**config.mk**
```make
export PLATFORM = asap7
export DESIGN_NAME = instruction_fetcher_flat
export DESIGN_NICKNAME = d
export VERILOG_FILES = /design/src/rtl/instruction_fetcher_if.sv /design/src/rtl/instruction_fetcher.sv /design/src/flat_wrapper.sv
export SDC_FILE = /design/constraint.sdc
export NUM_CORES = 1
export LEC_CHECK = 0
export BUFFER_PORTS_ARGS = -buffer_cell BUFx3_ASAP7_75t_R
export CAP_MARGIN = 20
export CORE_MARGIN = 1.5
export CORE_UTILIZATION = 56
export CORNER = BC
export DETAILED_ROUTE_END_ITERATION = 16
export MAX_ROUTING_LAYER = M5
export PLACE_DENSITY = 0.81
export SETUP_SLACK_MARGIN = 50.0
export SYNTH_ARGS = -nofsm -noshare
export SYNTH_HDL_FRONTEND = slang
export SYNTH_SLANG_ARGS = --single-unit
```
**constraint.sdc**
```tcl
# times in ps, capacitances in fF
create_clock -name clk -period 310 [get_ports clk]
set_input_delay 46.5 -clock clk [delete_from_list [all_inputs] [get_ports clk]]
set_output_delay 46.5 -clock clk [all_outputs]
set_load 1 [all_outputs]
```
**src/rtl/instruction_fetcher_if.sv**
```systemverilog
`default_nettype none
// ============================================================================
// Module : instruction_fetcher_if
// Brief  : Icache and dispatcher handshake bundle of the instruction fetcher.
//          master = fetcher side, slave = icache/dispatcher side.
// Rev    : 1.0 - initial release
// ============================================================================
interface instruction_fetcher_if;
  // icache side
  logic        icache_req;
  logic [31:0] icache_addr;
  logic        icache_valid;
  logic [31:0] icache_data;
  // dispatcher side
  logic        req_from_dispatcher;
  logic        enable_to_dispatcher;
  logic [31:0] pc_to_dispatcher;
  logic [31:0] ins_to_dispatcher;
  logic [31:0] pred_pc_to_dispatcher;
  logic        predict_jump_to_dispatcher;

  modport master (
    output icache_req, icache_addr,
    input  icache_valid, icache_data,
    input  req_from_dispatcher,
    output enable_to_dispatcher, pc_to_dispatcher, ins_to_dispatcher,
    output pred_pc_to_dispatcher, predict_jump_to_dispatcher
  );

  modport slave (
    input  icache_req, icache_addr,
    output icache_valid, icache_data,
    output req_from_dispatcher,
    input  enable_to_dispatcher, pc_to_dispatcher, ins_to_dispatcher,
    input  pred_pc_to_dispatcher, predict_jump_to_dispatcher
  );
endinterface
`default_nettype wire

```
**src/rtl/instruction_fetcher.sv**
```systemverilog
`default_nettype none
// ============================================================================
// Module : instruction_fetcher
// Brief  : Fetches one instruction at a time from the icache, predicts the
//          next PC statically (JAL taken, backward branch taken), buffers the
//          entries in a queue and hands one entry per dispatcher request.
//          A mispredict flushes the queue and redirects fetch.
// Rev    : 1.0 - initial release
// ============================================================================
module instruction_fetcher #(
  parameter int          IQ_DEPTH = 8,
  parameter logic [31:0] RESET_PC = 32'h0
) (
  input  wire logic        clk,
  input  wire logic        rst,          // asynchronous, active low
  input  wire logic        rdy,
  input  wire logic        mispredict,
  input  wire logic [31:0] correct_pc,
  instruction_fetcher_if.master bus
);

  localparam int                 c_PTR_W = $clog2(IQ_DEPTH);
  localparam int                 c_CNT_W = c_PTR_W + 1;
  localparam logic [c_CNT_W-1:0] c_DEPTH = c_CNT_W'(IQ_DEPTH);
  localparam logic [6:0]         c_OP_JAL    = 7'b1101111;
  localparam logic [6:0]         c_OP_BRANCH = 7'b1100011;

  typedef enum logic [1:0] {
    S_IDLE    = 2'd0,
    S_WAIT    = 2'd1,
    S_DISCARD = 2'd2
  } state_t;

  state_t             r_state;
  logic [31:0]        r_fetch_pc;
  logic [c_PTR_W-1:0] r_head;
  logic [c_PTR_W-1:0] r_tail;
  logic [c_CNT_W-1:0] r_count;
  logic               r_served;
  logic               r_icache_req;
  logic [31:0]        r_icache_addr;
  logic               r_enable;
  logic [31:0]        r_pc_out;
  logic [31:0]        r_ins_out;
  logic [31:0]        r_pred_out;
  logic               r_jump_out;

  logic [31:0] r_q_pc   [IQ_DEPTH];
  logic [31:0] r_q_ins  [IQ_DEPTH];
  logic [31:0] r_q_pred [IQ_DEPTH];
  logic        r_q_jump [IQ_DEPTH];

  logic [31:0] w_j_imm;
  logic [31:0] w_b_imm;
  logic [31:0] w_pred_pc;
  logic        w_pred_jump;
  logic        w_push;
  logic        w_issue;
  logic        w_wr;

  // Static next-PC prediction on the word currently returned by the icache
  always_comb begin
    w_j_imm = {{11{bus.icache_data[31]}}, bus.icache_data[31], bus.icache_data[19:12],
               bus.icache_data[20], bus.icache_data[30:21], 1'b0};
    w_b_imm = {{19{bus.icache_data[31]}}, bus.icache_data[31], bus.icache_data[7],
               bus.icache_data[30:25], bus.icache_data[11:8], 1'b0};
    w_pred_pc   = r_fetch_pc + 32'd4;
    w_pred_jump = 1'b0;
    if (bus.icache_data[6:0] == c_OP_JAL) begin
      w_pred_pc   = r_fetch_pc + w_j_imm;
      w_pred_jump = 1'b1;
    end else if (bus.icache_data[6:0] == c_OP_BRANCH && bus.icache_data[31]) begin
      // imm[12] set means a backward branch, predicted taken
      w_pred_pc   = r_fetch_pc + w_b_imm;
      w_pred_jump = 1'b1;
    end
  end

  // A response lands in the queue only in WAIT on a normal (unflushed, ready) cycle
  assign w_push  = (r_state == S_WAIT) && bus.icache_valid;
  assign w_issue = bus.req_from_dispatcher && !r_served && (r_count != '0);
  assign w_wr    = w_push && rdy && !mispredict;

  // Queue storage write; contents are qualified by the pointers, so no reset needed
  always_ff @(posedge clk) begin
    if (w_wr) begin
      r_q_pc[r_tail]   <= r_fetch_pc;
      r_q_ins[r_tail]  <= bus.icache_data;
      r_q_pred[r_tail] <= w_pred_pc;
      r_q_jump[r_tail] <= w_pred_jump;
    end
  end

  // Fetch FSM, queue pointers and dispatcher handshake
  always_ff @(posedge clk or negedge rst) begin
    if (!rst) begin
      r_state       <= S_IDLE;
      r_fetch_pc    <= RESET_PC;
      r_head        <= '0;
      r_tail        <= '0;
      r_count       <= '0;
      r_served      <= 1'b0;
      r_icache_req  <= 1'b0;
      r_icache_addr <= 32'h0;
      r_enable      <= 1'b0;
      r_pc_out      <= 32'h0;
      r_ins_out     <= 32'h0;
      r_pred_out    <= 32'h0;
      r_jump_out    <= 1'b0;
    end else if (mispredict) begin
      // Flush: a response in this cycle is dropped; an outstanding one is
      // swallowed by DISCARD so it cannot be mistaken for the redirect fetch
      r_head       <= '0;
      r_tail       <= '0;
      r_count      <= '0;
      r_fetch_pc   <= correct_pc;
      r_enable     <= 1'b0;
      r_served     <= 1'b0;
      r_icache_req <= 1'b0;
      r_state      <= (r_state == S_WAIT && !bus.icache_valid) ? S_DISCARD : S_IDLE;
    end else if (rdy) begin
      case (r_state)
        S_IDLE: begin
          if (r_count < c_DEPTH) begin
            r_icache_req  <= 1'b1;
            r_icache_addr <= r_fetch_pc;
            r_state       <= S_WAIT;
          end
        end
        S_WAIT: begin
          if (bus.icache_valid) begin
            r_tail       <= r_tail + 1'b1;
            r_fetch_pc   <= w_pred_pc;
            r_icache_req <= 1'b0;
            r_state      <= S_IDLE;
          end
        end
        S_DISCARD: begin
          r_icache_req <= 1'b0;
          if (bus.icache_valid) begin
            r_state <= S_IDLE;
          end
        end
        default: begin
          r_icache_req <= 1'b0;
          r_state      <= S_IDLE;
        end
      endcase

      if (w_issue) begin
        r_enable   <= 1'b1;
        r_pc_out   <= r_q_pc[r_head];
        r_ins_out  <= r_q_ins[r_head];
        r_pred_out <= r_q_pred[r_head];
        r_jump_out <= r_q_jump[r_head];
        r_head     <= r_head + 1'b1;
        r_served   <= 1'b1;
      end else begin
        r_enable <= 1'b0;
        if (!bus.req_from_dispatcher) begin
          r_served <= 1'b0;
        end
      end

      r_count <= r_count + c_CNT_W'(w_push) - c_CNT_W'(w_issue);
    end
  end

  assign bus.icache_req                 = r_icache_req;
  assign bus.icache_addr                = r_icache_addr;
  assign bus.enable_to_dispatcher       = r_enable;
  assign bus.pc_to_dispatcher           = r_pc_out;
  assign bus.ins_to_dispatcher          = r_ins_out;
  assign bus.pred_pc_to_dispatcher      = r_pred_out;
  assign bus.predict_jump_to_dispatcher = r_jump_out;

endmodule
`default_nettype wire

```
**src/flat_wrapper.sv**
```systemverilog
// flat-port wrapper written by rule: the top's interface ports become plain ports
module instruction_fetcher_flat 
#(
  parameter int          IQ_DEPTH = 8,
  parameter logic [31:0] RESET_PC = 32'h0
)
  (clk, rst, rdy, mispredict, correct_pc, bus_icache_req, bus_icache_addr, bus_icache_valid, bus_icache_data, bus_req_from_dispatcher, bus_enable_to_dispatcher, bus_pc_to_dispatcher, bus_ins_to_dispatcher, bus_pred_pc_to_dispatcher, bus_predict_jump_to_dispatcher);
  instruction_fetcher_if bus_i ();
  input  wire logic clk;
  input  wire logic rst;
  input  wire logic rdy;
  input  wire logic mispredict;
  input  wire logic [31:0] correct_pc;
  output wire logic [$bits(bus_i.icache_req)-1:0] bus_icache_req;
  output wire logic [$bits(bus_i.icache_addr)-1:0] bus_icache_addr;
  input wire logic [$bits(bus_i.icache_valid)-1:0] bus_icache_valid;
  input wire logic [$bits(bus_i.icache_data)-1:0] bus_icache_data;
  input wire logic [$bits(bus_i.req_from_dispatcher)-1:0] bus_req_from_dispatcher;
  output wire logic [$bits(bus_i.enable_to_dispatcher)-1:0] bus_enable_to_dispatcher;
  output wire logic [$bits(bus_i.pc_to_dispatcher)-1:0] bus_pc_to_dispatcher;
  output wire logic [$bits(bus_i.ins_to_dispatcher)-1:0] bus_ins_to_dispatcher;
  output wire logic [$bits(bus_i.pred_pc_to_dispatcher)-1:0] bus_pred_pc_to_dispatcher;
  output wire logic [$bits(bus_i.predict_jump_to_dispatcher)-1:0] bus_predict_jump_to_dispatcher;
  assign bus_icache_req = bus_i.icache_req;
  assign bus_icache_addr = bus_i.icache_addr;
  assign bus_i.icache_valid = bus_icache_valid;
  assign bus_i.icache_data = bus_icache_data;
  assign bus_i.req_from_dispatcher = bus_req_from_dispatcher;
  assign bus_enable_to_dispatcher = bus_i.enable_to_dispatcher;
  assign bus_pc_to_dispatcher = bus_i.pc_to_dispatcher;
  assign bus_ins_to_dispatcher = bus_i.ins_to_dispatcher;
  assign bus_pred_pc_to_dispatcher = bus_i.pred_pc_to_dispatcher;
  assign bus_predict_jump_to_dispatcher = bus_i.predict_jump_to_dispatcher;
  instruction_fetcher #(.IQ_DEPTH(IQ_DEPTH), .RESET_PC(RESET_PC)) u_core (.clk(clk), .rst(rst), .rdy(rdy), .mispredict(mispredict), .correct_pc(correct_pc), .bus(bus_i));
endmodule
```
**asap7_excerpts/config.mk**
```make
# Some lines of asap7/config.mk
# The design's config.mk overrides what is set with ?=.
export DONT_USE_CELLS          = *x1p*_ASAP7* *xp*_ASAP7*
export DONT_USE_CELLS          += SDF* ICG*
export IO_PLACER_H             ?= M4
export IO_PLACER_V             ?= M5
export MIN_ROUTING_LAYER       ?= M2
export MIN_CLK_ROUTING_LAYER   ?= M4
export MAX_ROUTING_LAYER       ?= M7
```
**asap7_excerpts/tech.lef**
```lef
# Some lines of asap7/lef/asap7_tech_1x_201209.lef
LAYER M2
  TYPE ROUTING ;
  DIRECTION HORIZONTAL ;
  WIDTH 0.018 ;
  PITCH 0.045 0.036 ;
END M2
LAYER M3
  TYPE ROUTING ;
  DIRECTION VERTICAL ;
  PITCH 0.036 ;
  WIDTH 0.018 ;
END M3
LAYER M4
  TYPE ROUTING ;
  DIRECTION HORIZONTAL ;
  PITCH 0.048 ;
  WIDTH 0.024 ;
END M4
LAYER M5
  TYPE ROUTING ;
  DIRECTION VERTICAL ;
  PITCH 0.048 ;
  WIDTH 0.024 ;
END M5
LAYER M6
  TYPE ROUTING ;
  DIRECTION HORIZONTAL ;
  PITCH 0.064 ;
  WIDTH 0.032 ;
END M6
LAYER M7
  TYPE ROUTING ;
  DIRECTION VERTICAL ;
  PITCH 0.064 ;
  WIDTH 0.032 ;
  TYPE ROUTING ;
  DIRECTION VERTICAL ;
END M7
# Some lines of asap7/lef/asap7sc7p5t_28_R_1x_220121a.lef
SITE asap7sc7p5t
  CLASS CORE ;
  SIZE 0.054 BY 0.270 ;
END asap7sc7p5t
```
**asap7_excerpts/setRC.tcl**
```tcl
# Some lines of asap7/setRC.tcl
# Resistance in kohm and capacitance in fF, per um of wire. Final timing uses extracted values instead.
set_layer_rc -layer M2 -resistance 4.62311E-02 -capacitance 1.84542E-01
set_layer_rc -layer M3 -resistance 3.63251E-02 -capacitance 1.53955E-01
set_layer_rc -layer M4 -resistance 2.03083E-02 -capacitance 1.89434E-01
set_layer_rc -layer M5 -resistance 1.93005E-02 -capacitance 1.71593E-01
set_layer_rc -layer M6 -resistance 1.18619E-02 -capacitance 1.76146E-01
set_layer_rc -layer M7 -resistance 1.25311E-02 -capacitance 1.47030E-01
set_wire_rc -signal -resistance 3.23151E-02 -capacitance 1.73323E-01
set_wire_rc -clock -resistance 5.13971E-02 -capacitance 1.44549E-01
```
**asap7_excerpts/cells.lib**
```liberty
/* Excerpt of the cell library that the flow read, with its values unchanged. Cells: for some kinds
   of gate, the type with the most instances after synthesis of the first run. It also covers part
   of the worst setup path after layout of the first run. Some of that path's arcs have their delay
   table, with only the index points near the path's slews and loads. Of an arc's conditions, only
   those that set its delay on the path are kept. The other tables are samples, cut to their first
   index points. All files have the units and conditions of the first. Everything else is left out.
   */
/* asap7/lib/NLDM/asap7sc7p5t_AO_RVT_FF_nldm_211120.lib.gz */
library (asap7sc7p5t_AO_RVT_FF_nldm_211120) {
  delay_model : table_lookup;
  capacitive_load_unit (1,ff);
  leakage_power_unit : "1pW";
  time_unit : "1ps";
  voltage_unit : "1V";
  nom_temperature : 0;
  nom_voltage : 0.77;
  operating_conditions (PVT_0P77V_0C) {
    process : 1;
    temperature : 0;
    voltage : 0.77;
  }
  lu_table_template (delay_template_7x7_x1) {
    variable_1 : input_net_transition;
    variable_2 : total_output_net_capacitance;
  }
  cell (AO21x1_ASAP7_75t_R) {
    area : 0.08748;
    leakage_power () {
      value : 82.0151;
    }
    pin (Y) {
      direction : output;
      function : "(A1 * A2) + (B)";
      max_capacitance : 46.08;
    }
    pin (A1) {
      direction : input;
      capacitance : 0.620008;
    }
    pin (A2) {
      direction : input;
      capacitance : 0.634173;
    }
    pin (B) {
      direction : input;
      capacitance : 0.634463;
    }
  }
  cell (AOI21x1_ASAP7_75t_R) {
    area : 0.11664;
    pin (Y) {
      direction : output;
      function : "(!A1 * !B) + (!A2 * !B)";
      max_capacitance : 23.04;
      timing () {
        related_pin : "A1";
        timing_sense : negative_unate;
        timing_type : combinational;
        cell_rise (delay_template_7x7_x1) {
          index_1 ("10, 20");
          index_2 ("2.88, 5.76, 11.52");
          values ( \
            "13.8955, 21.3279, 36.0135", \
            "16.1288, 23.6446, 38.3999" \
          );
        }
      }
    }
    pin (A1) {
      direction : input;
      capacitance : 1.23979;
    }
    pin (A2) {
      direction : input;
      capacitance : 1.08977;
    }
    pin (B) {
      direction : input;
      capacitance : 1.24162;
    }
  }
}
/* asap7/lib/NLDM/asap7sc7p5t_INVBUF_RVT_FF_nldm_220122.lib.gz */
library (asap7sc7p5t_INVBUF_RVT_FF_nldm_211120) {
  lu_table_template (delay_template_7x7_x1) {
    variable_1 : input_net_transition;
    variable_2 : total_output_net_capacitance;
  }
  cell (BUFx3_ASAP7_75t_R) {
    area : 0.08748;
    pin (Y) {
      direction : output;
      function : "A";
      max_capacitance : 92.16;
      timing () {
        related_pin : "A";
        timing_sense : positive_unate;
        timing_type : combinational;
        cell_rise (delay_template_7x7_x1) {
          index_1 ("20, 40");
          index_2 ("1.44, 2.88");
          values ( \
            "15.8255, 17.495", \
            "19.397, 21.1285" \
          );
        }
      }
    }
    pin (A) {
      direction : input;
      capacitance : 0.693513;
    }
  }
  cell (INVx1_ASAP7_75t_R) {
    area : 0.04374;
    leakage_power () {
      value : 32.6162;
    }
    pin (Y) {
      direction : output;
      function : "!A";
      max_capacitance : 46.08;
      timing () {
        related_pin : "A";
        timing_sense : negative_unate;
        timing_type : combinational;
        cell_fall (delay_template_7x7_x1) {
          index_1 ("20, 40");
          index_2 ("0.72, 1.44");
          values ( \
            "7.4414, 10.1602", \
            "9.35102, 13.0167" \
          );
        }
      }
    }
    pin (A) {
      direction : input;
      capacitance : 0.683716;
    }
  }
}
/* asap7/lib/NLDM/asap7sc7p5t_OA_RVT_FF_nldm_211120.lib.gz */
library (asap7sc7p5t_OA_RVT_FF_nldm_211120) {
  lu_table_template (delay_template_7x7_x1) {
    variable_1 : input_net_transition;
    variable_2 : total_output_net_capacitance;
  }
  cell (OA21x2_ASAP7_75t_R) {
    area : 0.10206;
    leakage_power () {
      value : 118.393;
    }
    pin (Y) {
      direction : output;
      function : "(A1 * B) + (A2 * B)";
      max_capacitance : 92.16;
    }
    pin (A1) {
      direction : input;
      capacitance : 0.618357;
    }
    pin (A2) {
      direction : input;
      capacitance : 0.64849;
    }
    pin (B) {
      direction : input;
      capacitance : 0.636321;
    }
  }
  cell (OA222x2_ASAP7_75t_R) {
    area : 0.17496;
    pin (Y) {
      direction : output;
      function : "(A1 * B1 * C1) + (A1 * B1 * C2) + (A1 * B2 * C1) + (A1 * B2 * C2) + (A2 * B1 * C1) + (A2 * B1 * C2) + (A2 * B2 * C1) + (A2 * B2 * C2)";
      max_capacitance : 92.16;
      timing () {
        related_pin : "B1";
        timing_sense : positive_unate;
        timing_type : combinational;
        when : "(!A1 * A2 * !B2 * !C1 * C2)";
        cell_rise (delay_template_7x7_x1) {
          index_1 ("5, 10, 20, 40");
          index_2 ("1.44, 2.88, 5.76");
          values ( \
            "24.9347, 28.0001, 33.0154", \
            "25.9021, 28.9805, 33.9869", \
            "27.8525, 30.9204, 35.9328", \
            "31.6, 34.6943, 39.6972" \
          );
        }
      }
    }
    pin (A1) {
      direction : input;
      capacitance : 0.652848;
    }
    pin (A2) {
      direction : input;
      capacitance : 0.609361;
    }
    pin (B1) {
      direction : input;
      capacitance : 0.608128;
    }
    pin (B2) {
      direction : input;
      capacitance : 0.56258;
    }
    pin (C1) {
      direction : input;
      capacitance : 0.611638;
    }
    pin (C2) {
      direction : input;
      capacitance : 0.578249;
    }
  }
}
/* asap7/lib/NLDM/asap7sc7p5t_SIMPLE_RVT_FF_nldm_211120.lib.gz */
library (asap7sc7p5t_SIMPLE_RVT_FF_nldm_250407) {
  lu_table_template (delay_template_7x7) {
    variable_1 : input_net_transition;
    variable_2 : total_output_net_capacitance;
  }
  cell (FAx1_ASAP7_75t_R) {
    area : 0.20412;
    pin (CON) {
      direction : output;
      function : "(!A * !B) + (!A * !CI) + (!B * !CI)";
      max_capacitance : 46.08;
      timing () {
        related_pin : "A";
        timing_sense : negative_unate;
        timing_type : combinational;
        when : "(B * !CI)";
        cell_rise (delay_template_7x7) {
          index_1 ("5, 10, 20");
          index_2 ("1.44, 2.88");
          values ( \
            "17.826, 25.3027", \
            "19.193, 26.6919", \
            "21.6702, 29.188" \
          );
        }
      }
    }
    pin (SN) {
      direction : output;
      function : "(A * B * !CI) + (A * !B * CI) + (!A * B * CI) + (!A * !B * !CI)";
      max_capacitance : 46.08;
    }
    pin (A) {
      direction : input;
      capacitance : 2.04328;
    }
    pin (B) {
      direction : input;
      capacitance : 2.24198;
    }
    pin (CI) {
      direction : input;
      capacitance : 1.65129;
    }
  }
  cell (NAND2x1_ASAP7_75t_R) {
    area : 0.08748;
    cell_leakage_power : 73.0228;
    leakage_power () {
      value : 73.0228;
    }
    pin (Y) {
      direction : output;
      function : "(!A) + (!B)";
      max_capacitance : 46.08;
    }
    pin (A) {
      direction : input;
      capacitance : 1.07898;
    }
    pin (B) {
      direction : input;
      capacitance : 1.08055;
    }
  }
}
/* asap7/lib/NLDM/asap7sc7p5t_SEQ_RVT_FF_nldm_220123.lib */
library (asap7sc7p5t_SEQ_RVT_FF_nldm_220123) {
  lu_table_template (delay_template_7x7) {
    variable_1 : input_net_transition;
    variable_2 : total_output_net_capacitance;
  }
  power_lut_template (passive_power_template_7x1) {
    variable_1 : input_transition_time;
  }
  cell (DFFASRHQNx1_ASAP7_75t_R) {
    area : 0.37908;
    pin (QN) {
      direction : output;
      function : "IQN";
      max_capacitance : 46.08;
      timing () {
        related_pin : "CLK";
        timing_sense : non_unate;
        timing_type : rising_edge;
        cell_rise (delay_template_7x7) {
          index_1 ("10, 20");
          index_2 ("1.44, 2.88");
          values ( \
            "42.001, 47.8334", \
            "44.7092, 50.5411" \
          );
        }
      }
    }
    pin (CLK) {
      direction : input;
      capacitance : 0.503152;
    }
    pin (D) {
      direction : input;
      capacitance : 0.623429;
    }
    pin (RESETN) {
      direction : input;
      capacitance : 0.802909;
    }
    pin (SETN) {
      direction : input;
      capacitance : 1.16446;
    }
    ff (IQN,IQNN) {
      clear : "!SETN";
      clocked_on : "CLK";
      next_state : "!D";
      preset : "!RESETN";
    }
  }
  cell (DFFHQNx1_ASAP7_75t_R) {
    area : 0.2916;
    leakage_power () {
      value : 150.698;
    }
    pin (QN) {
      direction : output;
      function : "IQN";
      max_capacitance : 46.08;
    }
    pin (CLK) {
      direction : input;
      capacitance : 0.52201;
      internal_power () {
        when : "(!D * !QN)";
        fall_power (passive_power_template_7x1) {
          index_1 ("5, 10, 20");
          values ( \
            "0.729938, 0.724046, 0.718802" \
          );
        }
      }
    }
    pin (D) {
      direction : input;
      capacitance : 0.62135;
    }
    ff (IQN,IQNN) {
      clocked_on : "CLK";
      next_state : "!D";
    }
  }
}
```
---- After elaboration in Yosys (flattened, before gate mapping) ----
Memory sizes are Yosys's and may differ from the RTL's. A register that Yosys moved wholly into a read port is not among the register bits.
Cells that the tools add are included.
storage, ports and cells
  bits of input ports ..................... 70
  bits in latches ......................... 0
  flip-flop bits (word level) ............. 79
  output and inout bits ................... 131
  memories kept ........................... 4
  memory bits (read-only) ................. 0
  memory bits (writable) .................. 776
memory list
  memory           words  bits a word  rd ports  clocked after memory_dff  wr ports  line                       RTL
  u_core.r_q_ins   8      32           1         1                         1         instruction_fetcher.sv:49  logic [31:0] r_q_ins [IQ_DEPTH];
  u_core.r_q_pc    8      32           1         1                         1         instruction_fetcher.sv:48  logic [31:0] r_q_pc [IQ_DEPTH];
  u_core.r_q_pred  8      32           1         1                         1         instruction_fetcher.sv:50  logic [31:0] r_q_pred [IQ_DEPTH];
  u_core.r_q_jump  8      1            1         1                         1         instruction_fetcher.sv:51  logic r_q_jump [IQ_DEPTH];
operators by class
  $add $sub $neg .......................... 7
  reduce and logical (&&, ||, !) cells .... 28
  muxes and demuxes ....................... 37
  div/mod/pow operators ................... 0
  shift operators ......................... 0
  eq/ne operators ......................... 8
  bitwise logic cells ..................... 1
  magnitude comparators ................... 1
  multiply operators ...................... 0
operators with widths
  kind                     number
  $mux W32                 6
  $add A32 B32 Y32         2
  $add A32 B3 Y32 const B  1
  $mux W3                  7
  $mux W1                  15
  $eq A7 B7 Y1 const B     2
  $reduce_and A3 Y1        4
  $mux W2                  5
  $mux W4                  2
  $reduce_bool A2 Y1       4
  $logic_and A1 B1 Y1      7
  $logic_not A1 Y1         7
  $add A3 B1 Y3 const B    2
  $ne A3 B2 Y1 const B     2
  $add A4 B1 Y4            1
  $lt A4 B4 Y1 const B     1
  $pmux W2 S2              1
  $reduce_and A2 Y1        2
  $reduce_and A4 Y1        1
  $reduce_bool A4 Y1       1
  $sub A4 B1 Y4            1
  $ne A3 B1 Y1 const B     1
  $ne A3 B3 Y1 const B     1
  $eq A2 B1 Y1 const B     1
  5 further kinds          5

---- Longest topological paths before layout ----
Gate-level depths: netlist of the first run.
  depth after elaboration ................. 8
  gate-level depth with buffers ........... 15
  depth with buffers taken out ............ 13

---- Least setup slack after synthesis of the first run ----
Ideal clock, no wire load.
  path kind ............................... reg2reg
  from .................................... register u_core.r_fetch_pc[1]
  to ...................................... register u_core.r_fetch_pc[15]
  arrival ................................. 338.2 ps
  setup time .............................. 15.0 ps
  stages on the path, launching flop included .. 15
  buffers on the path ..................... 2
  setup slack ............................. -43.2 ps
  path through ............................ DFFASRHQNx1 BUFx2 INVx1 AND2x2 FAx1 MAJx2 MAJx2 OAI21x1 AO211x2 XNOR2x2 AO32x1 AO21x1 BUFx2 OA211x2 AOI21x1
on the way
  longest elaborated chain between the ends .. 7
RTL lines
  item                                                 line                                                  RTL
  start: declaration                                   instruction_fetcher.sv:35                             logic [31:0] r_fetch_pc;
  start signal: assignment                             instruction_fetcher.sv:116                            r_fetch_pc <= correct_pc;
  start signal: assignment                             instruction_fetcher.sv:133                            r_fetch_pc <= w_pred_pc;
  $add A32 B3 Y32 or $add A32 B32 Y32 (tied branches)  instruction_fetcher.sv:67, instruction_fetcher.sv:74
  $mux W32                                             instruction_fetcher.sv:72                             end else if (bus.icache_data[6:0] == c_OP_BRANCH && bus.icache_data[31]) begin
  $mux W32 *                                           instruction_fetcher.sv:69                             if (bus.icache_data[6:0] == c_OP_JAL) begin
  $mux W32 *                                           instruction_fetcher.sv:131                            if (bus.icache_valid) begin
  $mux W32 *                                           instruction_fetcher.sv:122                            case (r_state)
  $mux W32 *                                           instruction_fetcher.sv:121                            end else if (rdy) begin
  $mux W32 *                                           instruction_fetcher.sv:110                            end else if (mispredict) begin
Mark *: on every way between the ends. The rest lies on a longest branch, timed or not. The select of a mux whose other input is x is not followed.
A chain may end at the register's enable or synchronous reset.

---- Worst setup path in the final report of the first run ----
  from .................................... register u_core.r_fetch_pc[2]
  to ...................................... register u_core.r_fetch_pc[25]
Same word-level chain as after synthesis.

---- Use of the excerpt's cells after synthesis of the first run ----
cells by type
  cell type                      number  area (um^2)
  DFFHQNx1                       768     223.949
  NAND2x1                        728     63.685
  AO21x1                         628     54.937
  OA21x2                         575     58.684
  INVx1                          503     22.001
  DFFASRHQNx1                    175     66.339
  AOI21x1                        77      8.981
  BUFx3                          6       0.525
  FAx1                           3       0.612
  OA222x2                        2       0.350
  types not in the excerpt (35)  2070    202.618
  total                          5535    702.683

---- Slew, load and delay along the final worst setup path of the first run ----
Extracted parasitics: loads include the wires, and delays are computed at the effective capacitance, not at the whole load.
start of the path
  path kind ............................... reg2reg
  clock arrival at the launching flip-flop .. 86.5 ps
arc by arc
  cell type    timing arc  transitions  input wire delay (ps)  input transition (ps)  fanout  load capacitance (fF)  arc delay (ps)
  DFFASRHQNx1  CLK->QN     rise->rise   0.0                    14.8                   3       2.19                   46.3
  BUFx3        A->Y        rise->rise   0.1                    23.4                   2       2.37                   17.4
  INVx2        A->Y        rise->fall   0.2                    8.7                    1       1.46                   5.3
  BUFx6f       A->Y        fall->fall   0.1                    6.0                    6       8.90                   13.3
  FAx1         A->CON      fall->rise   3.8                    17.2                   2       1.87                   23.2
  INVx1        A->Y        rise->fall   0.2                    36.5                   1       0.71                   9.0
  MAJx2        A->Y        fall->fall   0.1                    11.1                   2       2.43                   22.1
  MAJx2        B->Y        fall->fall   0.3                    11.6                   2       2.22                   23.8
  AOI21x1      A1->Y       fall->rise   0.1                    11.3                   3       3.75                   16.1
  OA222x2      B1->Y       rise->rise   0.8                    28.5                   2       2.90                   32.4
  OA222x2      B1->Y       rise->rise   0.5                    15.8                   1       1.12                   26.3
  XNOR2x2      A->Y        rise->fall   0.0                    10.0                   1       0.89                   24.9
  AO21x2       A2->Y       fall->fall   0.1                    7.1                    4       4.22                   21.6
  NAND2x2      A->Y        fall->rise   0.2                    15.5                   6       7.61                   19.1
  AOI221x1     B2->Y       rise->fall   1.6                    31.3                   1       0.73                   14.2
at the end point
  arrival ................................. 409.7 ps
  data required time ...................... 380.0 ps
  setup slack ............................. -29.7 ps

==> results of run 1 <==
critical path, delay by kind of cell (launching register included):
kind | cells | cell delay [ps]
flops | 1 | 46
fa+ha+maj | 3 | 69
compound gates | 5 | 111
xor+xnor | 1 | 25
buf+inv | 4 | 45
simple gates | 1 | 19
cell usage in the layout, fill, tap and decap left out, types with 6 or more instances in the layout:
master,instances
AND2x2,214
AND2x4,6
AND3x1,75
AND3x4,8
AND4x1,24
AO21x1,614
AO21x2,17
AO221x1,14
AO22x1,14
AO32x1,16
AOI21x1,77
BUFx12,6
BUFx12f,11
BUFx16f,45
BUFx2,148
BUFx3,496
BUFx4,7
BUFx4f,10
BUFx6f,99
DFFASRHQNx1,175
DFFHQNx1,768
INVx1,498
INVx3,12
MAJx2,7
NAND2x1,712
NAND2x2,16
NOR2x1,315
OA211x2,320
OA21x2,576
OA22x2,6
OAI21x1,112
OR2x2,116
OR3x1,145
OR4x1,21
OR5x1,10
TIEHIx1,175
XNOR2x2,93
XOR2x2,21
metal layers:
metal | track usage [%] | vias up
M1 | - | 19158
M2 | 34.9 | 28813
M3 | 28.7 | 4271
M4 | 3.34 | 322
M5 | 1.96 | 0
M6 | - | 0
M7 | - | -
worst min-delay path by stage:
stage                                         start                                           to  slack [ps]  depth (start not counted)
finish                               correct_pc[28]            u_core.r_fetch_pc[28]$_DFFE_PN0P_           8                          4
global route                    bus_icache_data[28]              u_core.r_q_ins[5][28]$_DFFE_PP_           1                          4
CTS                                      mispredict            u_core.r_fetch_pc[15]$_DFFE_PN0P_         0.2                          4
detailed placement  u_core.r_q_pred[6][0]$_DFFE_PP_              u_core.r_q_pred[6][0]$_DFFE_PP_          35                          1
global placement    u_core.r_q_pred[6][0]$_DFFE_PP_              u_core.r_q_pred[6][0]$_DFFE_PP_          35                          1
floorplan                                       rst  u_core.bus.enable_to_dispatcher$_DFFE_PN0P_          30                          0
stage by stage:
| stage | setup TNS (ps) | power, mW | setup WS, ps | hold slack [ps] |
|---|---|---|---|---|
| 2_1_floorplan | -485 | 8.94 | -31.9 | 29.6 |
| 3_3_place_gp | -1162 | 9.97 | -24.8 | 34.9 |
| 3_5_place_dp | -1633 | 10.0 | -28.6 | 35.2 |
| 4_1_cts | -3733 | 13.3 | -26.9 | 0.191 |
| 5_1_grt | -4824 | 13.7 | -32.1 | 1.19 |
| 6_report | -4420 | 13.4 | -29.7 | 8.25 |
cell type report:
| class | count | area [µm²] | area share, % |
|---|---|---|---|
| Multi-Input combinational cell | 3616 | 359 | 45.8 |
| Sequential cell | 943 | 290 | 37.0 |
| Timing Repair Buffer | 765 | 74.3 | 9.47 |
| Inverter | 503 | 22.2 | 2.83 |
| Clock buffer | 70 | 18.5 | 2.37 |
| Tap cell | 326 | 9.51 | 1.21 |
| Tie cell | 175 | 7.65 | 0.976 |
| Clock inverter | 20 | 2.45 | 0.312 |
power breakdown:
group	internal (mW)	leakage (nW)	switching (mW)
registers	5.42	128	0.441
logic	2.39	415	1.75
clock network	1.72	19.7	1.67
total	9.53	563	3.87
flip-flops by register name, indices dropped and copies added (netlist names), 2 cells and up:
name,flops
u_core.r_q_jump,8
u_core.bus.pred_pc_to_dispatcher,31
u_core.bus.pc_to_dispatcher,32
u_core.r_q_ins,256
u_core.r_tail,3
u_core.r_q_pred,254
u_core.bus.icache_addr,32
u_core.r_state,2
u_core.r_head,3
u_core.r_q_pc,250
u_core.bus.ins_to_dispatcher,32
u_core.r_fetch_pc,32
u_core.r_count,4
cells by family after synthesis:
kind of cell | share of synthesized area (%)
compound gates | 26.5
simple gates | 21.2
buf+inv | 8.18
flops | 41.3
xor+xnor | 2.63
fa+ha+maj | 0.218
other cells | 0.00622
timing repair:
action	CTS	global route
gates cloned	8	8
setup endpoints to repair	715	497
hold buffers	143	0
resized for setup	43	55
pin swaps	94	74
endpoints found under the hold margin	242	0
setup buffers	26	30
==> results by group, run 1 <==
Run status
  – Status: complete, but fails checks
  – Violated checks: negative setup slack

Timing
  – Clock skew: 13.8 ps
  – RSZ-0062 raised after global routing: true
  – Final Max Slew Viols: 0
  – Final WS setup: -29.7 ps
  – Final min period: 340 ps
  – Worst-margin pin slew: 214 ps
  – Fmax achieved: 2940 MHz
  – Final Cycle Share: 110%
  – Final setup fails: 243
  – Final hold viol count: 0
  – Slew HR: 33.1%

Setup path
  – Crit path required time: 380 ps
  – Critical-path top delay cell: DFFASRHQNx1
  – RR Startpoint: u_core.r_fetch_pc[2]$_DFFE_PN0P_
  – Reg2Reg Depth: 14
  – Crit Path Category: reg2reg
  – Worst Setup EP: u_core.r_fetch_pc[25]$_DFFE_PN0P_
  – Type of origin of the critical path: flip-flop
  – Crit-path max cell delay: 46 ps
  – FF-to-FF End: u_core.r_fetch_pc[25]$_DFFE_PN0P_
  – Worst-path fanout max: 6
  – Crit path cell chain: BUFx3 -> INVx2 -> BUFx6f -> FAx1 -> INVx1 -> MAJx2 -> MAJx2 -> AOI21x1 -> OA222x2 -> OA222x2 -> XNOR2x2 -> AO21x2 -> NAND2x2 -> AOI221x1
  – Crit. End Element: flip-flop
  – R2R Setup Slk: -30 ps
  – Crit. Startpoint: u_core.r_fetch_pc[2]$_DFFE_PN0P_
  – Worst EP arrival: 410 ps

Floorplan
  – Initial Util: 56.6%
  – Die Ht: 38.4 µm
  – Die ar.: 1480 µm²
  – Die Width: 38.4 µm
  – Core area: 1240 µm²
  – Floorplan row count: 130
  – IO Pins: 201

Clock network
  – Reg clk slew, reported paths: 15 ps
  – H-tree depth: 2
  – Clock Path Buffers: 3
  – Num CTS Buffers: 48
  – Clock Latency Late Sink: 87 ps
  – CTS tree: built
  – CTS sink count: 943
  – CTS root buffer: BUFx8

Detailed routing
  – Drt first-iter violations: 1453
  – M2 Wirelength: 6200 µm
  – DRC Markers: 0
  – DR WL M4: 2890 µm
  – DRT Wirelength: 18200 µm
  – M3 WL: 8720 µm
  – Max Used Layer: M5
  – Detail Route Antenna Nets: 0
  – Wire length per cell: 2.83 µm
  – DR pass1 iterations: 5
  – Vias: 52564
  – Vias/cell: 8.19

Logic synthesis
  – Synth warn: 1
  – Synth Register Bits: 943
  – Synth top area cells: DFFHQNx1 (32%), DFFASRHQNx1 (9.4%), NAND2x1 (9.1%)
  – Most common cell in the netlist: DFFHQNx1
  – Synth Flop Type: DFFHQNx1
  – Mapped Area: 703 µm²
  – Register area share after synthesis: 41.3%
  – Avg Cell Area, Syn: 0.127 µm²
  – Asr flop ratio synth: 18.6%
  – Post-synthesis cell count: 5535
  – Yosys cell types: 45
  – Synth area leader: DFFHQNx1
  – Synth top cells by count: DFFHQNx1 (768), NAND2x1 (728), AO21x1 (628)
  – Post-synth top area share: 31.9%

Power and ir drop
  – Maximum vdd drop: 0.00963 V
  – P per Cell Area: 17100 nW/µm²
  – Leakage: 563 nW

Place
  – DP HPWL: 12100 µm
  – Cell Count Post-Placement: 6113
  – RePlAce Congestion: 0.764
  – IO buf count: 200
  – Area of placed instances: 741 µm²

GRT
  – GRT Util Overall: 18.4%
  – Pin count of the biggest net entering global routing: 97
  – Vias in the first global route: 45062
  – Grt total ovfl: 0
  – First-pass GRT wire length: 26500 µm

Min path
  – Hold crit path type: in2reg

Finish
  – Fill cell count: 6084
  – Fin nets: 6125
  – Area grow syn2layout: 11.6%
  – Ant. Diodes: 0
  – Layout Utilization: 63.1%
  – Design area: 784 µm²
  – Fraction of layout cells with a size suffix above 1: 37.6%
  – Non-Filler Instances: 6418

Flow run
  – Max Cap Viol: 0
Note: power is estimated with default switching activity, not from simulation.
==> run 2, diff against run 1 <==
--- a/config.mk
+++ b/config.mk
@@ -12,7 +12,7 @@
 export CORNER = BC
 export DETAILED_ROUTE_END_ITERATION = 16
 export MAX_ROUTING_LAYER = M5
-export PLACE_DENSITY = 0.81
+export PLACE_DENSITY_LB_ADDON = 0.15
 export SETUP_SLACK_MARGIN = 50.0
 export SYNTH_ARGS = -nofsm -noshare
 export SYNTH_HDL_FRONTEND = slang
==> run 2 against run 1 <==
  * The flow still finishes with violations (negative setup slack)
  * Utilization is essentially flat
  * Power rose by 1.0%
  * Clock power is 5% higher
  * Hold slack worse by 2.3 ps
  * Combinational power is essentially flat
  * Non-clock buffer count decreased by 14
  * Via count shrank 0.63%
  * Final cell count fell by 0.12%
  * Maximum frequency is 1.8% higher
  * Clock-buffer cell count up 4
  * Sequential share of layout area is essentially flat
  * Critical endpoint is now u_core.r_q_pred[5][15]$_DFFE_PP_
  * Largest power group unchanged
==> results by group, run 2 (synthesis results as in run 1) <==
Place
  – DP HPWL: 12300 µm (was 12100 µm)
  – IO buf count: 200 (unchanged)
  – Area of placed instances: 741 µm² (about the same)
  – RePlAce Congestion: 0.727 (was 0.764)
  – Cell Count Post-Placement: 6125 (was 6113)

Clock network
  – CTS root buffer: BUFx8 (unchanged)
  – CTS sink count: 943 (unchanged)
  – Clock Path Buffers: 3 (unchanged)
  – H-tree depth: 2 (unchanged)
  – CTS tree: built (unchanged)
  – Reg clk slew, reported paths: 23 ps (was 15 ps)
  – Clock Latency Late Sink: 87 ps (about the same)
  – Num CTS Buffers: 49 (was 48)

Floorplan
  – Die Ht: 38.4 µm (unchanged)
  – Die Width: 38.4 µm (unchanged)
  – Die ar.: 1480 µm² (unchanged)
  – Floorplan row count: 130 (unchanged)
  – Core area: 1240 µm² (unchanged)
  – Initial Util: 56.6% (unchanged)
  – IO Pins: 201 (unchanged)

Setup path
  – RR Startpoint: u_core.r_fetch_pc[6]$_DFFE_PN0P_ (was u_core.r_fetch_pc[2]$_DFFE_PN0P_)
  – Crit. End Element: flip-flop (unchanged)
  – Worst EP arrival: 399 ps (was 410 ps)
  – Critical-path top delay cell: DFFASRHQNx1 (unchanged)
  – FF-to-FF End: u_core.r_q_pred[5][15]$_DFFE_PP_ (was u_core.r_fetch_pc[25]$_DFFE_PN0P_)
  – Type of origin of the critical path: flip-flop (unchanged)
  – Worst-path fanout max: 7 (was 6)
  – Crit-path most repeated cell: BUFx3
  – Reg2Reg Depth: 13 (was 14)
  – Crit path cell chain: BUFx3 -> INVx1 -> BUFx3 -> OA211x2 -> OR3x1 -> AND4x1 -> OR3x1 -> BUFx3 -> AO32x1 -> AO21x2 -> BUFx6f -> BUFx6f -> AOI21x1 (was BUFx3 -> INVx2 -> BUFx6f -> FAx1 -> INVx1 -> MAJx2 -> MAJx2 -> AOI21x1 -> OA222x2 -> OA222x2 -> XNOR2x2 -> AO21x2 -> NAND2x2 -> AOI221x1)
  – Crit Path Category: reg2reg (unchanged)
  – Crit path required time: 375 ps (was 380 ps)
  – Crit-path max cell delay: 48 ps (was 46 ps)
  – R2R Setup Slk: -24 ps (was -30 ps)

Finish
  – Fin nets: 6116 (was 6125)
  – Largest registers: u_core.r_q_ins (256), u_core.r_q_pred (254), u_core.r_q_pc (250) (unchanged)
  – Non-Filler Instances: 6410 (was 6418)
  – Biggest register: u_core.r_q_ins (unchanged)
  – Number of flip-flops in the largest register: 256 (unchanged)
  – Ant. Diodes: 0 (unchanged)
  – Fill cell count: 6633 (was 6084)
  – Most frequent cells in the layout: DFFHQNx1 (768), NAND2x1 (710), AO21x1 (614), OA21x2 (578), BUFx3 (507) (was DFFHQNx1 (768), NAND2x1 (712), AO21x1 (614), OA21x2 (576), INVx1 (498))
  – Design area: 784 µm² (about the same)
  – Commonest non-fill, non-tap cell in the layout: DFFHQNx1 (unchanged)
  – Area grow syn2layout: 11.6% (about the same)
  – Fraction of layout cells with a size suffix above 1: 37.6% (about the same)

Min path
  – Hold Path Origin: correct_pc[8] (was correct_pc[28])
  – Hold Crit Endpoint: u_core.r_fetch_pc[8]$_DFFE_PN0P_ (was u_core.r_fetch_pc[28]$_DFFE_PN0P_)
  – Hold crit path type: in2reg (unchanged)
  – Hold Path Cell Cnt: 5 (was 4)

Detailed routing
  – Wire length per cell: 2.90 µm (was 2.83 µm)
  – DRT Wirelength: 18600 µm (was 18200 µm)
  – Drt first-iter violations: 1204 (was 1453)
  – DRC Markers: 0 (unchanged)
  – Detail Route Antenna Nets: 0 (unchanged)
  – Vias: 52232 (was 52564)
  – Vias/cell: 8.15 (was 8.19)
  – DR pass1 iterations: 6 (was 5)

GRT
  – Grt total ovfl: 0 (unchanged)
  – GRT Util Overall: 18.8% (was 18.4%)
  – Routing usage on M3: 28.5% (was 28.7%)
  – Pin count of the biggest net entering global routing: 98 (was 97)
  – First-pass GRT wire length: 26800 µm (was 26500 µm)
  – Busiest grt layer: M2 (unchanged)
  – M4 GRT Util: 4.39% (was 3.34%)
  – Routing usage on M2: 35.8% (was 34.9%)
  – Vias in the first global route: 44166 (was 45062)

Timing
  – Final Cycle Share: 108% (was 110%)
  – Final hold viol count: 0 (unchanged)
  – Hold Slack: 5.97 ps (was 8.25 ps)
  – Worst-margin pin slew: 186 ps (was 214 ps)
  – Slew HR: 41.8% (was 33.1%)
  – Final setup fails: 218 (was 243)
  – RSZ-0062 raised after global routing: true (unchanged)
  – Fmax achieved: 3000 MHz (was 2940 MHz)
  – Clock skew: 12.7 ps (was 13.8 ps)
  – Final Max Slew Viols: 0 (unchanged)
  – Setup_tns: -2399 ps (was -4420 ps)
  – Final min period: 334 ps (was 340 ps)
  – Final WS setup: -23.6 ps (was -29.7 ps)

Power and ir drop
  – P per Cell Area: 17300 nW/µm² (was 17100 nW/µm²)
  – Maximum vdd drop: 0.00827 V (was 0.00963 V)
  – Leakage: 563 nW (about the same)
  – Total power: 13.5 mW (was 13.4 mW)

Run status
  – Violated checks: negative setup slack (unchanged)
  – Status: complete, but fails checks (unchanged)

Flow run
  – Max Cap Viol: 0 (unchanged)
-- run 2: cell type report --
cell class	instances	area [µm²]	area share (%)
Clock inverter	18	1.79	0.229
Clock buffer	74	20.2	2.58
Tap cell	326	9.51	1.21
Inverter	503	22.2	2.83
Sequential cell	943	290	37.0
Tie cell	175	7.65	0.977
Multi-Input combinational cell	3620	360	45.9
Timing Repair Buffer	751	72.7	9.27
-- run 2: worst max path at each step --
stage	from	to	slack (ps)
4_1_cts	u_core.r_fetch_pc[2]$_DFFE_PN0P_	u_core.r_fetch_pc[31]$_DFFE_PN0P_	-18
5_1_grt	u_core.r_fetch_pc[2]$_DFFE_PN0P_	u_core.r_q_pred[0][15]$_DFFE_PP_	-26
3_5_place_dp	u_core.r_fetch_pc[2]$_DFFE_PN0P_	u_core.r_fetch_pc[31]$_DFFE_PN0P_	-23
6_report	u_core.r_fetch_pc[6]$_DFFE_PN0P_	u_core.r_q_pred[5][15]$_DFFE_PP_	-24
3_3_place_gp	u_core.r_fetch_pc[2]$_DFFE_PN0P_	u_core.r_fetch_pc[31]$_DFFE_PN0P_	-23
2_1_floorplan	u_core.r_fetch_pc[2]$_DFFE_PN0P_	u_core.r_fetch_pc[30]$_DFFE_PN0P_	-32
-- run 2: timing repair --
| item | in CTS | in global routing |
|---|---|---|
| pin swaps | 95 | 83 |
| hold buffers | 116 | 0 |
| hold endpoints to repair | 192 | 0 |
| setup endpoints to repair | 607 | 573 |
| setup buffers | 27 | 31 |
| cloned | 14 | 5 |
| resized for setup | 41 | 57 |
-- run 2: metrics by stage --
stage,utilization (%),setup WS [ps]
2_1_floorplan,-,-31.9
3_3_place_gp,59.7,-22.7
3_5_place_dp,59.7,-22.6
4_1_cts,62.6,-17.8
5_1_grt,63.1,-26.1
6_report,63.1,-23.6
-- run 2: power breakdown --
part	total, mW	internal (mW)	leakage [nW]	switching [mW]
registers	5.85	5.42	128	0.433
clock network	3.56	1.88	21.2	1.68
logic	4.12	2.38	414	1.74
-- run 2: critical path: cells and delay by family, from the launching register on --
family                 cells  cell delay (ps)
AOI/OAI and AO/OA          4               76
buffers and inverters      6              108
DFF                        1               48
and+or+nand+nor            3               70
-- run 2: layer usage --
metal	wire length, µm	vias to the layer above
M1	-	19152
M2	6850	28836
M3	8680	3917
M4	2660	327
M5	392	0
M6	0	0
M7	0	-
==> run 3, diff against run 2 <==
--- a/config.mk
+++ b/config.mk
@@ -8,7 +8,7 @@
 export BUFFER_PORTS_ARGS = -buffer_cell BUFx3_ASAP7_75t_R
 export CAP_MARGIN = 20
 export CORE_MARGIN = 1.5
-export CORE_UTILIZATION = 56
+export CORE_UTILIZATION = 59
 export CORNER = BC
 export DETAILED_ROUTE_END_ITERATION = 16
 export MAX_ROUTING_LAYER = M5
==> constraint.sdc (replaced) <==
# times in ps, capacitances in fF
create_clock -name clk -period 335 [get_ports clk]
set_input_delay 50.25 -clock clk [delete_from_list [all_inputs] [get_ports clk]]
set_output_delay 50.25 -clock clk [all_outputs]
set_load 1 [all_outputs]
==> run 3 against run 2 <==
  * The run still ends with negative setup slack unresolved
  * Critical path type unchanged
  * Hold slack worse by 1.5 ps
  * Largest power group unchanged
  * Die area shrank 4.7%
  * Design area fell by 1.8%
==> results by group, run 3 (synthesis results as in run 1) <==
Finish
  – Fraction of layout cells with a size suffix above 1: 36.4% (was 37.6%)
  – Biggest register: u_core.r_q_ins (unchanged)
  – Area grow syn2layout: 9.51% (was 11.6%)
  – Number of flip-flops in the largest register: 256 (unchanged)
  – Fin nets: 6007 (was 6116)
  – Ant. Diodes: 0 (unchanged)
  – Commonest non-fill, non-tap cell in the layout: DFFHQNx1 (unchanged)
  – Most frequent cells in the layout: DFFHQNx1 (768), NAND2x1 (722), AO21x1 (612), OA21x2 (576), INVx1 (490) (was DFFHQNx1 (768), NAND2x1 (710), AO21x1 (614), OA21x2 (578), BUFx3 (507))
  – Largest registers: u_core.r_q_ins (256), u_core.r_q_pred (254), u_core.r_q_pc (250) (unchanged)
  – Design area: 770 µm² (was 784 µm²)
  – Non-Filler Instances: 6291 (was 6410)

Timing
  – Slew HR: 25.2% (was 41.8%)
  – Final Cycle Share: 101% (was 108%)
  – Final min period: 339 ps (was 334 ps)
  – Final WS setup: -4.00 ps (was -23.6 ps)
  – Hold Slack: 4.48 ps (was 5.97 ps)
  – Final Max Slew Viols: 0 (unchanged)
  – Final setup fails: 10 (was 218)
  – Final hold viol count: 0 (unchanged)
  – Fmax achieved: 2950 MHz (was 3000 MHz)
  – Clock skew: 15.5 ps (was 12.7 ps)
  – Worst-margin pin slew: 239 ps (was 186 ps)
  – RSZ-0062 raised after global routing: true (unchanged)

Detailed routing
  – DR WL M4: 2650 µm (was 2660 µm)
  – Vias: 51269 (was 52232)
  – Vias/cell: 8.15 (about the same)
  – DRC Markers: 0 (unchanged)
  – M3 WL: 8210 µm (was 8680 µm)
  – Detail Route Antenna Nets: 0 (unchanged)
  – M2 Wirelength: 6510 µm (was 6850 µm)
  – DR pass1 iterations: 5 (was 6)
  – DRT Wirelength: 17800 µm (was 18600 µm)
  – Wire length per cell: 2.83 µm (was 2.90 µm)
  – Drt first-iter violations: 1151 (was 1204)

Place
  – IO buf count: 200 (unchanged)
  – Cell Count Post-Placement: 6000 (was 6125)
  – RePlAce Congestion: 0.711 (was 0.727)
  – DP HPWL: 11700 µm (was 12300 µm)
  – Area of placed instances: 730 µm² (was 741 µm²)
  – Place WS: -9.84 ps (was -22.6 ps)

Clock network
  – Num CTS Buffers: 48 (was 49)
  – CTS sink count: 943 (unchanged)
  – Reg clk slew, reported paths: 20 ps (was 23 ps)
  – Clock Path Buffers: 3 (unchanged)
  – H-tree depth: 2 (unchanged)
  – CTS root buffer: BUFx8 (unchanged)
  – CTS tree: built (unchanged)
  – Clock Latency Late Sink: 89 ps (was 87 ps)

GRT
  – Vias in the first global route: 43757 (was 44166)
  – GRT Util Overall: 19.2% (was 18.8%)
  – Grt total ovfl: 0 (unchanged)
  – First-pass GRT wire length: 25900 µm (was 26800 µm)
  – Pin count of the biggest net entering global routing: 100 (was 98)

Floorplan
  – Die ar.: 1410 µm² (was 1480 µm²)
  – IO Pins: 201 (unchanged)
  – Die Width: 37.5 µm (was 38.4 µm)
  – Initial Util: 59.5% (was 56.6%)
  – Core area: 1180 µm² (was 1240 µm²)
  – Die Ht: 37.5 µm (was 38.4 µm)
  – Floorplan row count: 127 (was 130)

Flow run
  – Max Cap Viol: 0 (unchanged)

Power and ir drop
  – P per Cell Area: 16000 nW/µm² (was 17300 nW/µm²)
  – Maximum vdd drop: 0.00726 V (was 0.00827 V)
  – Leakage: 544 nW (was 563 nW)

Setup path
  – Crit path required time: 403 ps (was 375 ps)
  – Type of origin of the critical path: flip-flop (unchanged)
  – Worst EP arrival: 407 ps (was 399 ps)
  – Worst-path fanout max: 8 (was 7)
  – Crit. End Element: flip-flop (unchanged)
  – Crit Path Category: reg2reg (unchanged)

Run status
  – Violated checks: negative setup slack (unchanged)
  – Status: complete, but fails checks (unchanged)

Min path
  – Hold crit path type: in2reg (unchanged)
==> run 3: cell types whose count changed in the layout (fill, tap and decap cells not counted), sizes merged <==
cell,delta
BUF,-104
INV,-2
OA21,-2
OR3,-2
AO21,+1
AO222,-1
XNOR2,-1
==> run 3: final timing paths <==
kind	slack, ps	from	depth (start not counted)	endpoint
worst min-delay path	4	correct_pc[17]	4	u_core.r_fetch_pc[17]$_DFFE_PN0P_
max in group asynchronous	243	rst	5	u_core.r_count[1]$_DFFE_PN0P_
worst max-delay path	-4	u_core.r_fetch_pc[2]$_DFFE_PN0P_	11	u_core.r_q_pred[1][30]$_DFFE_PP_
worst max register to register	-4	u_core.r_fetch_pc[2]$_DFFE_PN0P_	11	u_core.r_q_pred[1][30]$_DFFE_PP_
worst min register to register	35	u_core.r_q_pred[6][0]$_DFFE_PP_	1	u_core.r_q_pred[6][0]$_DFFE_PP_
min in group asynchronous	6	rst	4	u_core.r_count[0]$_DFFE_PN0P_
==> run 3: power by group <==
| part | switching (mW) | internal, mW |
|---|---|---|
| sequential | 0.400 | 5.01 |
| combinational | 1.59 | 2.17 |
| clock | 1.53 | 1.58 |
==> run 3: metrics by stage <==
step | TNS, ps | power (mW) | utilization [%]
2_1_floorplan | -35.6 | 8.27 | -
3_3_place_gp | -127 | 9.14 | 61.8
3_5_place_dp | -199 | 9.16 | 61.8
4_1_cts | 0 | 12.3 | 64.9
5_1_grt | -51.8 | 12.6 | 65.1
6_report | -21.5 | 12.3 | 65.1
==> run 3: cell type report <==
cell class / instances / area, µm²
Fill cell: 6255 / 412
Multi-Input combinational cell: 3615 / 358
Sequential cell: 943 / 290
Timing Repair Buffer: 648 / 61.8
Inverter: 503 / 22.3
Clock buffer: 73 / 18.6
Tap cell: 318 / 9.27
Tie cell: 175 / 7.65
Clock inverter: 16 / 1.69
==> run 3: timing repair <==
action / in CTS / in global routing
endpoints found under the hold margin: 218 / 2
cloned: 8 / 2
hold buffers: 115 / 2
resized for setup: 50 / 10
endpoints found under the setup margin: 482 / 321
setup buffers: 57 / 18
pin swaps: 64 / 67
==> run 3: critical path, cell delays in order, from the launching register on <==
cell and delay, ps:
DFFASRHQNx1 53, OR5x1 37, OR5x1 36, OR4x2 36, OR3x1 25, OR2x2 19
XOR2x2 25, NAND2x1 7, AND2x2 15, AO222x2 32, BUFx6f 17, AOI21x1 9
==> run 3: routing by layer <==
| layer | GRT usage [%] | part of all wire, % | vias to the layer above |
|---|---|---|---|
| M3 | 28.6 | 46 | 3842 |
| M1 | - | - | 18921 |
| M4 | 4.85 | 15 | 327 |
| M5 | 2.44 | 2.6 | 0 |
| M7 | - | 0 | - |
| M6 | - | 0 | 0 |
| M2 | 36.3 | 36 | 28179 |
